===== config.mk =====
export PLATFORM = ihp-sg13g2
export DESIGN_NAME = mux_rr_arbiter
export DESIGN_NICKNAME = d
export VERILOG_FILES = /design/src/rtl/mux_rr_arbiter.sv
export SDC_FILE = /design/constraint.sdc
export NUM_CORES = 1
export LEC_CHECK = 0
export BUFFER_PORTS_ARGS = -buffer_cell sg13g2_buf_4
export CORE_MARGIN = 20
export CORE_UTILIZATION = 35
export CTS_CLUSTER_DIAMETER = 60
export DETAILED_ROUTE_END_ITERATION = 8
export PLACE_DENSITY = 0.57
export SYNTH_ARGS = -nofsm -noshare
export SYNTH_HDL_FRONTEND = slang
export SYNTH_HIERARCHICAL = 1
export SYNTH_SLANG_ARGS = --single-unit
export TNS_END_PERCENT = 100

===== constraint.sdc =====
create_clock -name clk -period 1.89 [get_ports clk]
set_input_delay 0.2835 -clock clk [delete_from_list [all_inputs] [get_ports clk]]
set_output_delay 0.2835 -clock clk [all_outputs]
set_load 0.02 [all_outputs]

===== src/rtl/mux_rr_arbiter.sv =====
// Round-robin arbiter that shares the gate-level 4:1 mux between four requesters.
// Optional build macro ARB_PRIO0_EN: channel 0 wins every arbitration point it requests.

module mux (
  input  logic       i0,
  input  logic       i1,
  input  logic       i2,
  input  logic       i3,
  input  logic [1:0] s,
  output logic       m
);
  assign m = (~s[1] & ~s[0] & i0) |
             (~s[1] &  s[0] & i1) |
             ( s[1] & ~s[0] & i2) |
             ( s[1] &  s[0] & i3);
endmodule

module mux_rr_arbiter #(
  parameter int MAX_HOLD = 4,
  parameter int CNT_W    = 4
) (
  input  logic       clk,
  input  logic       rst_n,
  input  logic [3:0] req,
  input  logic       i0,
  input  logic       i1,
  input  logic       i2,
  input  logic       i3,
  output logic [3:0] gnt,
  output logic [1:0] sel,
  output logic       m,
  output logic       m_valid,
  output logic       busy
);

  typedef enum logic {IDLE, GRANT} state_e;

  localparam logic [CNT_W-1:0] HOLD_LAST = CNT_W'(MAX_HOLD - 1);

  state_e           state_q, state_d;
  logic [1:0]       last_q, last_d;
  logic [CNT_W-1:0] hold_q, hold_d;
  logic [3:0]       gnt_q, gnt_d;
  logic [1:0]       sel_q, sel_d;
  logic             m_q, m_d;
  logic             m_valid_q, m_valid_d;
  logic             mux_y;
  logic [1:0]       winner;
  logic             own_req, other_req;

  mux u_mux (
    .i0 (i0),
    .i1 (i1),
    .i2 (i2),
    .i3 (i3),
    .s  (sel_q),
    .m  (mux_y)
  );

  // Search starts just after 'from' and wraps round, so 'from' itself is checked last.
  function automatic logic [1:0] pick_winner(input logic [1:0] from, input logic [3:0] r);
    logic [1:0] idx;
    logic       found;
    pick_winner = from;
    found       = 1'b0;
    for (int i = 1; i <= 4; i++) begin
      idx = from + 2'(i);
      if (r[idx] && !found) begin
        pick_winner = idx;
        found       = 1'b1;
      end
    end
`ifdef ARB_PRIO0_EN
    if (r[0]) pick_winner = 2'd0;
`endif
  endfunction

  // NOTE: state is updated with non-blocking assignments so every register sees pre-edge values.
  always_ff @(posedge clk or negedge rst_n) begin
    if (!rst_n) begin
      state_q   <= IDLE;
      last_q    <= 2'd3;
      hold_q    <= '0;
      gnt_q     <= 4'b0000;
      sel_q     <= 2'd0;
      m_q       <= 1'b0;
      m_valid_q <= 1'b0;
    end else begin
      state_q   <= state_d;
      last_q    <= last_d;
      hold_q    <= hold_d;
      gnt_q     <= gnt_d;
      sel_q     <= sel_d;
      m_q       <= m_d;
      m_valid_q <= m_valid_d;
    end
  end

  assign own_req   = |(req & gnt_q);
  assign other_req = |(req & ~gnt_q);

  // NOTE: every signal gets a default at the top of always_comb so no path infers a latch.
  always_comb begin
    state_d   = state_q;
    last_d    = last_q;
    hold_d    = hold_q;
    gnt_d     = gnt_q;
    sel_d     = sel_q;
    m_d       = m_q;
    m_valid_d = 1'b0;
    winner    = 2'd0;

    unique case (state_q)
      IDLE: begin
        if (|req) begin
          winner  = pick_winner(last_q, req);
          state_d = GRANT;
          sel_d   = winner;
          gnt_d   = 4'b0001 << winner;
          hold_d  = '0;
        end
      end
      GRANT: begin
        m_d       = mux_y;
        m_valid_d = 1'b1;
        if (own_req) begin
          if (hold_q == HOLD_LAST && other_req) begin
            last_d = sel_q;
            winner = pick_winner(sel_q, req);
            sel_d  = winner;
            gnt_d  = 4'b0001 << winner;
            hold_d = '0;
          end else begin
            hold_d = (hold_q == HOLD_LAST) ? '0 : hold_q + 1'b1;
          end
        end else begin
          last_d = sel_q;
          if (|req) begin
            // Hand-over in the same edge keeps the mux busy with no idle bubble.
            winner = pick_winner(sel_q, req);
            sel_d  = winner;
            gnt_d  = 4'b0001 << winner;
            hold_d = '0;
          end else begin
            state_d = IDLE;
            gnt_d   = 4'b0000;
          end
        end
      end
      default: state_d = IDLE;
    endcase
  end

  always_comb begin
    gnt     = gnt_q;
    sel     = sel_q;
    m       = m_q;
    m_valid = m_valid_q;
    busy    = (state_q == GRANT);
  end

endmodule

Word level (Yosys, flattened, before mapping)
Index checks and enable logic that the tools add are counted.

Bits in registers: 15. Input bits: 10. Output and inout bits: 9. Logic and storage cells: 160.

$add $sub $neg: 7. Magnitude comparators: 8. Eq/ne operators: 5. Shift-type cells: 3. Muxes and demuxes: 88. Bitwise operators: 17. Reduce and logical (&&, ||, !) cells: 25.

Operator list (count): $mux W2 (25); $mux W1 (43); $mux W4 (8); $lt A2 B3 Y1 const B (8); $bmux W1 S2 (8); $pmux W4 S2 (2); $reduce_or A4 Y1 (3); $shl A1 B2 Y4 const A (3); $logic_and A1 B1 Y1 (10); $logic_not A1 Y1 (9); $add A2 B2 Y2 const B (4); $and A1 B1 Y1 (8); $and A4 B4 Y4 (2); $add A2 B1 Y2 const B (2); $add A4 B1 Y4 const B (1); $eq A4 B2 Y1 const B (1); $not A4 Y4 (1); $pmux W2 S2 (1); $reduce_and A2 Y1 (2); $ne A3 B1 Y1 const B (1); $ne A3 B2 Y1 const B (1); $not A1 Y1 (3); $or A1 B1 Y1 (3); $reduce_and A3 Y1 (1); other kinds (3) (3).

Depth between registers and ports, before layout
Gate-level depths: netlist of run 1.

Depth after elaboration: 29. Gate-level depth with buffers: 7. Gate-level depth less buffers: 7.

Cells and area by module
Netlist of run 1, hierarchy kept.

Modules (own cells, without submodules): mux_rr_arbiter (instances 1, cells each 98, area an instance 1585.6 µm², sequential area each 734.8 µm²); mux (instances 1, cells each 1, area an instance 38.1 µm², sequential area each 0.0 µm²).

Worst setup path after synthesis of run 1
OpenSTA, ideal clock, no wires.

Path type: flip-flop to flip-flop. Start point: register state_q, in the netlist busy. End point: register last_q[1]. Setup time: 0.122 ns. Arrival: 0.930 ns. Data required time: 1.768 ns. Setup slack: 0.838 ns. Stages on the path, launching flop included: 6. Buffers on the path: 0. Period minus slack after synthesis: 1.052 ns. Cell sequence: dfrbpq_1 -> inv_2 -> a21o_2 -> a21oi_2 -> nand2b_1 -> mux2_1.

Cells in the longest elaborated chain, start to end: 1.

Ends and longest elaborated chain: start: declaration (RTL line 40) `state_e state_q, state_d;`; start signal: assignment (RTL line 89) `state_q <= state_d;`; $reduce_and A2 Y1 (no line); end signal: assignment (RTL line 90) `last_q <= last_d;`; end: declaration (RTL line 41) `logic [1:0] last_q, last_d;`.

No other way between the ends. A chain may end at the register's enable or synchronous reset.

Final worst setup path of run 1
Start point: register gnt_q[0], in the netlist gnt[0]. End point: register last_q[0].

Cells in the longest elaborated chain, start to end: 6. Elaborated cells on any way between the ends: 9. Those cells by class: eq/ne (1); mux (1); bitwise (3); reduce/logical (4).

Ends and longest elaborated chain: start: declaration (RTL line 43) `logic [3:0] gnt_q, gnt_d;`; start signal: assignment (RTL line 92) `gnt_q <= gnt_d;`; $not A4 Y4 (RTL line 100) `assign other_req = |(req & ~gnt_q);`; $and A4 B4 Y4 (RTL line 100); $reduce_or A4 Y1 (RTL line 100); $logic_and A1 B1 Y1 (RTL line 127) `if (hold_q == HOLD_LAST && other_req) begin`; $ne A2 B1 Y1 (no line); $reduce_and A2 Y1 (no line).

Parallel ways exist; a longest one is shown, timed or not.

==> metrics.md, run 1 <==
| Metric | Value |
|---|---|
| Smallest hold slack | `a little over 0.3 ns` |
| Setup Viol. Count Final | `0` |
| Routed wire length | `approximately 3200 um` |
| Metal3 wire len | `1450 um` |
| First-pass GRT wire length | `roughly 5300 um` |
| Peak supply drop | `roughly 2.8 mV` |
| Hold Crit Class | `in2async` |
| Root buf cell | `buf_2` |
| Reg2reg start | `gnt[0]` |
| Area Growth Syn to Fin | `20.1%` |
| Post-layout minimum cycle time | `1.08 ns` |
| Clock net sink count | `15` |
| Launch point of the worst path | `gnt[0]` |
| Crit end category | `flop` |
| PnR Total Power | `0.00125 W` |
| Placement Setup Slack | `0.697 ns` |
| Hold_buf cts | `0` |
| Chip height | `between 100 and 150 um` |
| Largest net degree at the start of global routing | `9` |
| Initial DRC Count | `85` |
| FP Rows | `17` |
| Final Cycle Share | `around 57%` |
| Clock Pin Slew Worst Setup and Hold Paths | `0.06 ns` |
| Setup_tns | `0 ns` |
| CTS max path bufs | `2` |
| Mean post-synth cell area | `roughly 16 um2` |
| Filler Cell Count | `roughly 260` |
| Initial antenna violation count | `0` |
| Post-CTS setup buffer count | `0` |
| # Taps | `0` |
| CTS tree | `done` |
| IO Pins | `19` |
| Worst Path Max Fanout | `8` |
| Diode count | `0` |
| Fin util | `44.8%` |
| Vias per cell | `between 6 and 7` |
| Initial Utilization | `roughly 37%` |
| Post-route ant nets | `0` |
| Via count | `around 800` |
| Worst Setup Start Kind | `flop` |
| Drt first pass iters | `4` |
| PostCTS Resize Cnt | `0` |
| Cell chain of the critical path | `a22oi_1 -> a21o_2 -> a21oi_2 -> nand2b_1 -> mux2_1` |
| Metal2 Wirelength | `approximately 1600 um` |
| Setup WS post-layout | `0.813 ns` |
| Final Max Slew Viols | `0` |
| Share of the yosys chip area belonging to registers | `a little under half` |
| Commonest non-fill, non-tap cell in the layout | `buf_4` |
| Crit path required time | `between 1.5 and 2 ns` |
| GRT Resource Usage Total | `4.20%` |
| Slowest stage delay, CP | `0.22 ns` |
| RSZ-0062 raised after global routing | `no` |
| Synth Cell Area | `0.00162 mm2` |
| Input/output buffers | `18` |
| Register bit count reported by yosys | `15` |
| Vias in the first global route | `798` |
| Global route overflow | `0` |
| Syn. warnings | `4` |
| Max-fanout violation count | `0` |
| H-tree levels | `2` |
| Die ar. | `about 0.012 mm2` |
| CORE AREA | `~0.0043 mm2` |
| Wire length per cell | `25.8 um` |
| PD cells | `around 640 mW/mm2` |
| Gpl congestion | `0.514` |
| Most frequent cells in the layout | `buf_4, dfrbpq_1, o21ai_1, nand2b_1, a21oi_1` |
| Fraction of layout cells with a size suffix above 1 | `28.8%` |
| Dpl hpwl | `~2600 um` |
| Slew headroom | `between 90% and 100%` |
| Final Hold Vio Count | `0` |
| Cts bufs inserted | `5` |
| Cells after Synth | `99` |
| Post-synthesis cell type count | `27` |
| CP max stage cell | `dfrbpq_1` |
| Worst-margin pin slew | `~0.23 ns` |
| Arrival @ worst endpoint | `approximately 1.2 ns` |
| Status | `finished, final reports clean` |
| Layout Nets | `~140` |
| Final Skew | `between 0.007 and 0.008 ns` |
| Worst-skew pair later-pin latency | `about 0.19 ns` |
| Die Wd | `between 100 and 150 um` |
| DRC | `0` |
| Max Clock Freq | `between 900 and 1000 MHz` |
| Syn nets | `about 110` |
| Post-synth top flop | `dfrbpq_1` |
| Crit Path Category | `reg2reg` |
| Static leakage | `around 160 nW` |
| Metal4 wire len | `between 100 and 150 um` |
| Max Cap Viol | `0` |
-- synth_stat cells (2+ instances only) --
master	instances	area [um2]
nor2_2	2	21.8
o21ai_1	11	99.8
a21o_1	4	50.8
nand2_1	6	43.5
a21oi_1	8	72.6
nand2b_1	10	90.7
dfrbpq_1	15	735
nor3_1	6	54.4
a22oi_1	6	65.1
mux2_1	5	90.7
nand3_1	3	27.2
inv_1	5	27.2
or2_2	4	43.5
-- power by group --
part | total [W] | internal (W) | switching (W)
logic | 0.000474 | 0.000252 | 0.000223
clock network | 0.000129 | 0.0000539 | 0.0000746
registers | 0.000643 | 0.000571 | 0.0000722
total | 0.00125 | 0.000876 | 0.000369
-- kinds of logic (layout without fill, tap and decap cells) --
| kind of cell | Yosys count | in the layout | share of synthesized area (%) |
|---|---|---|---|
| buf+inv | 7 | 33 | 2.79 |
| xor+xnor | 1 | 1 | 0.894 |
| flops | 15 | 15 | 45.3 |
| compound gates | 31 | 31 | 19.5 |
| simple gates | 39 | 39 | 23.6 |
| mux | 6 | 6 | 7.93 |
-- metrics by stage --
step                cells  cell area, um2
floorplan              99            1620
global placement      119            1900
detailed placement    119            1900
CTS                   125            1950
global route          125            1950
finish                125            1950
-- per-layer routing --
metal,share of wire [%],global-route usage [%],up-vias
Metal2,51,10.8,356
Metal4,4.0,0,0
Metal5,0,0,-
Metal3,45,6.54,28
Metal1,-,-,426
-- registers in the layout, indices dropped and copies added, names as in the netlist --
signal	count
gnt	4
hold_q	4
last_q	2
sel	2
busy	1
m	1
m_valid	1
-- worst max-delay path: cells and delay by family (launching register included) --
kind	cells	cell delay (ns)
compound gates	3	0.43
flops	1	0.22
mux	1	0.17
simple gates	1	0.14
-- final cells by class --
cell class | count | area (um2) | area share (%)
clock inverter | 1 | 5.44 | 0.279
inverter | 7 | 45.4 | 2.33
timing repair buffer | 20 | 276 | 14.1
clock buffer | 5 | 45.4 | 2.33
multi-input combinational | 77 | 844 | 43.3
sequential | 15 | 735 | 37.7
-- final timing paths --
path | endpoint | slack (ns) | cells past startpoint
min reg2reg | hold_q[3] | 0.32 | 2
min in group clk | hold_q[3] | 0.32 | 2
min | gnt[1] | 0.31 | 1
max reg2reg | last_q[0] | 0.81 | 5
max in group asynchronous | last_q[1] | 1.28 | 2
max | last_q[0] | 0.81 | 5
No activity file was read; power rests on OpenSTA's default activity.
==> inputs of run 2 (changes only) <==
--- a/config.mk
+++ b/config.mk
@@ -10,7 +10,7 @@
 export CORE_UTILIZATION = 35
 export CTS_CLUSTER_DIAMETER = 60
 export DETAILED_ROUTE_END_ITERATION = 8
-export PLACE_DENSITY = 0.57
+export PLACE_DENSITY = 0.59
 export SYNTH_ARGS = -nofsm -noshare
 export SYNTH_HDL_FRONTEND = slang
 export SYNTH_HIERARCHICAL = 1
==> constraint.sdc (replaced) <==
create_clock -name clk -period 0.95 [get_ports clk]
set_input_delay 0.1425 -clock clk [delete_from_list [all_inputs] [get_ports clk]]
set_output_delay 0.1425 -clock clk [all_outputs]
set_load 0.02 [all_outputs]
==> run 2 against run 1 <==
  * The flow now finishes with violations (negative setup slack)
  * Fmax grew 9.0%
  * Clock power grew 120%
  * Flip-flop and latch count is the same
  * Register-to-register slack lost 0.85 ns
  * Largest cell class unchanged
  * First-iteration DRC count shrank 38%
  * Critical path depth is the same
  * Non-clock buffer count grew 20
  * Sequential share of layout area shrank 2.8 points
  * Worst setup slack lost 0.85 ns
  * Cell area grew 10%
  * Total power grew 120%
  * Sequential power grew 98%
==> metrics.md, run 2 (synthesis results as in run 1) <==
| Metric | Value |
|---|---|
| Status | `finished, violations left` |
| Violations in the final reports | `negative setup slack` |
| Initial DRC Count | `between 50 and 60` |
| Hold Crit Class | `in2async` |
| Initial antenna violation count | `0` |
| Routed wire length | `3590 um` |
| Stages on worst setup path | `5` |
| Vias per cell | `just over 6` |
| Input/output buffers | `18` |
| Cts bufs inserted | `5` |
| Slowest stage delay, CP | `about 0.21 ns` |
| Worst path bufs/invs | `0` |
| Worst Path Max Fanout | `6` |
| CP max stage cell | `dfrbpq_2` |
| DRC | `0` |
| IO Pins | `19` |
| Final Max Slew Viols | `0` |
| Die ar. | `0.0117 mm2` |
| Static leakage | `around 150 nW` |
| Most frequent cells in the layout | `buf_1, buf_4, o21ai_1, nand2b_1` |
| Max Clock Freq | `between 1000 and 1500 MHz` |
| Post-layout minimum cycle time | `0.988 ns` |
| GRT Resource Usage Total | `between 4 and 5%` |
| Area Growth Syn to Fin | `32.2%` |
| Setup Viol. Count Final | `8` |
| Vias in the first global route | `944` |
| Critical Path End | `last_q[0]` |
| Wire length per cell | `between 20 and 25 um` |
| RSZ-0062 raised after global routing | `yes` |
| Worst r2r dst | `last_q[0]` |
| Setup_tns | `-0.200 ns` |
| H-tree levels | `2` |
| Multi-input gate area | `864 um2` |
| Launch point of the worst path | `gnt[1]` |
| Peak supply drop | `roughly 7.3 mV` |
| Placement Setup Slack | `-0.0508 ns` |
| Cell chain of the critical path | `nand2b_1 -> nand4_1 -> a21oi_2 -> nand2b_2 -> mux2_1` |
| Fraction of layout cells with a size suffix above 1 | `between 30% and 40%` |
| Clock Pin Slew Worst Setup and Hold Paths | `about 0.060 ns` |
| Worst-skew pair later-pin latency | `approximately 0.18 ns` |
| PD cells | `about 1200 mW/mm2` |
| Slew headroom | `93.1%` |
| Diode count | `0` |
| Fin util | `49.4%` |
| Root buf cell | `buf_2` |
| Seq. cell area | `~750 um2` |
| FP Rows | `17` |
| Max-fanout violation count | `0` |
| Final Hold Vio Count | `0` |
| Crit Path Category | `reg2reg` |
| Drt first pass iters | `4` |
| Gpl congestion | `0.520` |
| Final Cycle Share | `104%` |
| Largest net degree at the start of global routing | `9` |
| CORE AREA | `between 0.004 and 0.005 mm2` |
| Hold_buf cts | `0` |
| Smallest hold slack | `0.174 ns` |
| Chip height | `about 110 um` |
| Crit end category | `flop` |
| Max Cap Viol | `0` |
| Filler Cell Count | `approximately 260` |
| CTS tree | `done` |
| CTS max path bufs | `2` |
| Worst-margin pin slew | `approximately 0.17 ns` |
| Post-route ant nets | `0` |
| Dpl hpwl | `~2900 um` |
| Reg2reg start | `gnt[1]` |
| Die Wd | `approximately 110 um` |
| Commonest non-fill, non-tap cell in the layout | `buf_1` |
| CP delay by family, top | `simple AND/OR/NAND/NOR gates` |
| # Taps | `0` |
| Reg2Reg Depth | `5` |
| PnR Total Power | `around 0.0027 W` |
| Initial Utilization | `~37%` |
| Worst reg-to-reg setup slack | `-0.04 ns` |
| Via count | `around 900` |
| Layout Nets | `about 160` |
| Clock net sink count | `15` |
| First-pass GRT wire length | `around 5900 um` |
| Setup WS post-layout | `-0.0384 ns` |
| Final Skew | `between 0.008 and 0.009 ns` |
| Crit path required time | `between 1 and 1.5 ns` |
| Worst Setup Start Kind | `flop` |
| Global route overflow | `0` |
| Arrival @ worst endpoint | `1.06 ns` |
[run 2: changes by cell type in the layout (fill, tap and decap cells not counted)]
| cell | delta |
|---|---|
| buf_1 | +20 |
| nand2_1 | -1 |
| nand2b_1 | -1 |
| buf_2 | +2 |
| nand2_2 | +1 |
| dfrbpq_1 | -7 |
| nand2b_2 | +1 |
| nor4_2 | +1 |
| nor4_1 | -1 |
| dfrbpq_2 | +7 |
[run 2: how the worst min path moves through the flow]
stage                    from   endpoint  slack (ns)
finish                  rst_n     gnt[0]        0.17
global route            rst_n     gnt[0]        0.16
CTS                     rst_n     gnt[0]        0.17
detailed placement  hold_q[3]  hold_q[3]        0.31
global placement    hold_q[3]  hold_q[3]        0.30
floorplan               rst_n  hold_q[0]        0.24
[run 2: layout make-up]
class                           count  area share [%]
Clock buffer                        7            2.79
Clock inverter                      1           0.254
Inverter                            7            2.11
Multi-Input combinational cell     77            40.2
Sequential cell                    15            34.8
Timing Repair Buffer               40            19.8
[run 2: repair_timing]
| action | CTS | global route |
|---|---|---|
| resized for setup | 1 | 3 |
| setup endpoints to repair | 6 | 8 |
| pin swaps | 7 | 5 |
| setup buffers | 1 | 1 |
| cloned | 0 | 0 |
| hold endpoints to repair | 0 | 0 |
[run 2: metrics by stage]
step | area, um2 | std cells
finish | 2150 | 147
global route | 2150 | 147
CTS | 2120 | 146
detailed placement | 2040 | 137
global placement | 2040 | 137
floorplan | 1630 | 99
[run 2: power by group]
part | internal, W | switching (W)
Clock | 0.000131 | 0.000153
Sequential | 0.00115 | 0.000112
Combinational | 0.000590 | 0.000540
[run 2: layer usage]
layer	wire [um]	global-route usage, %
Metal4	63	0
Metal5	0	0
Metal2	1900	11.7
Metal3	1620	7.17
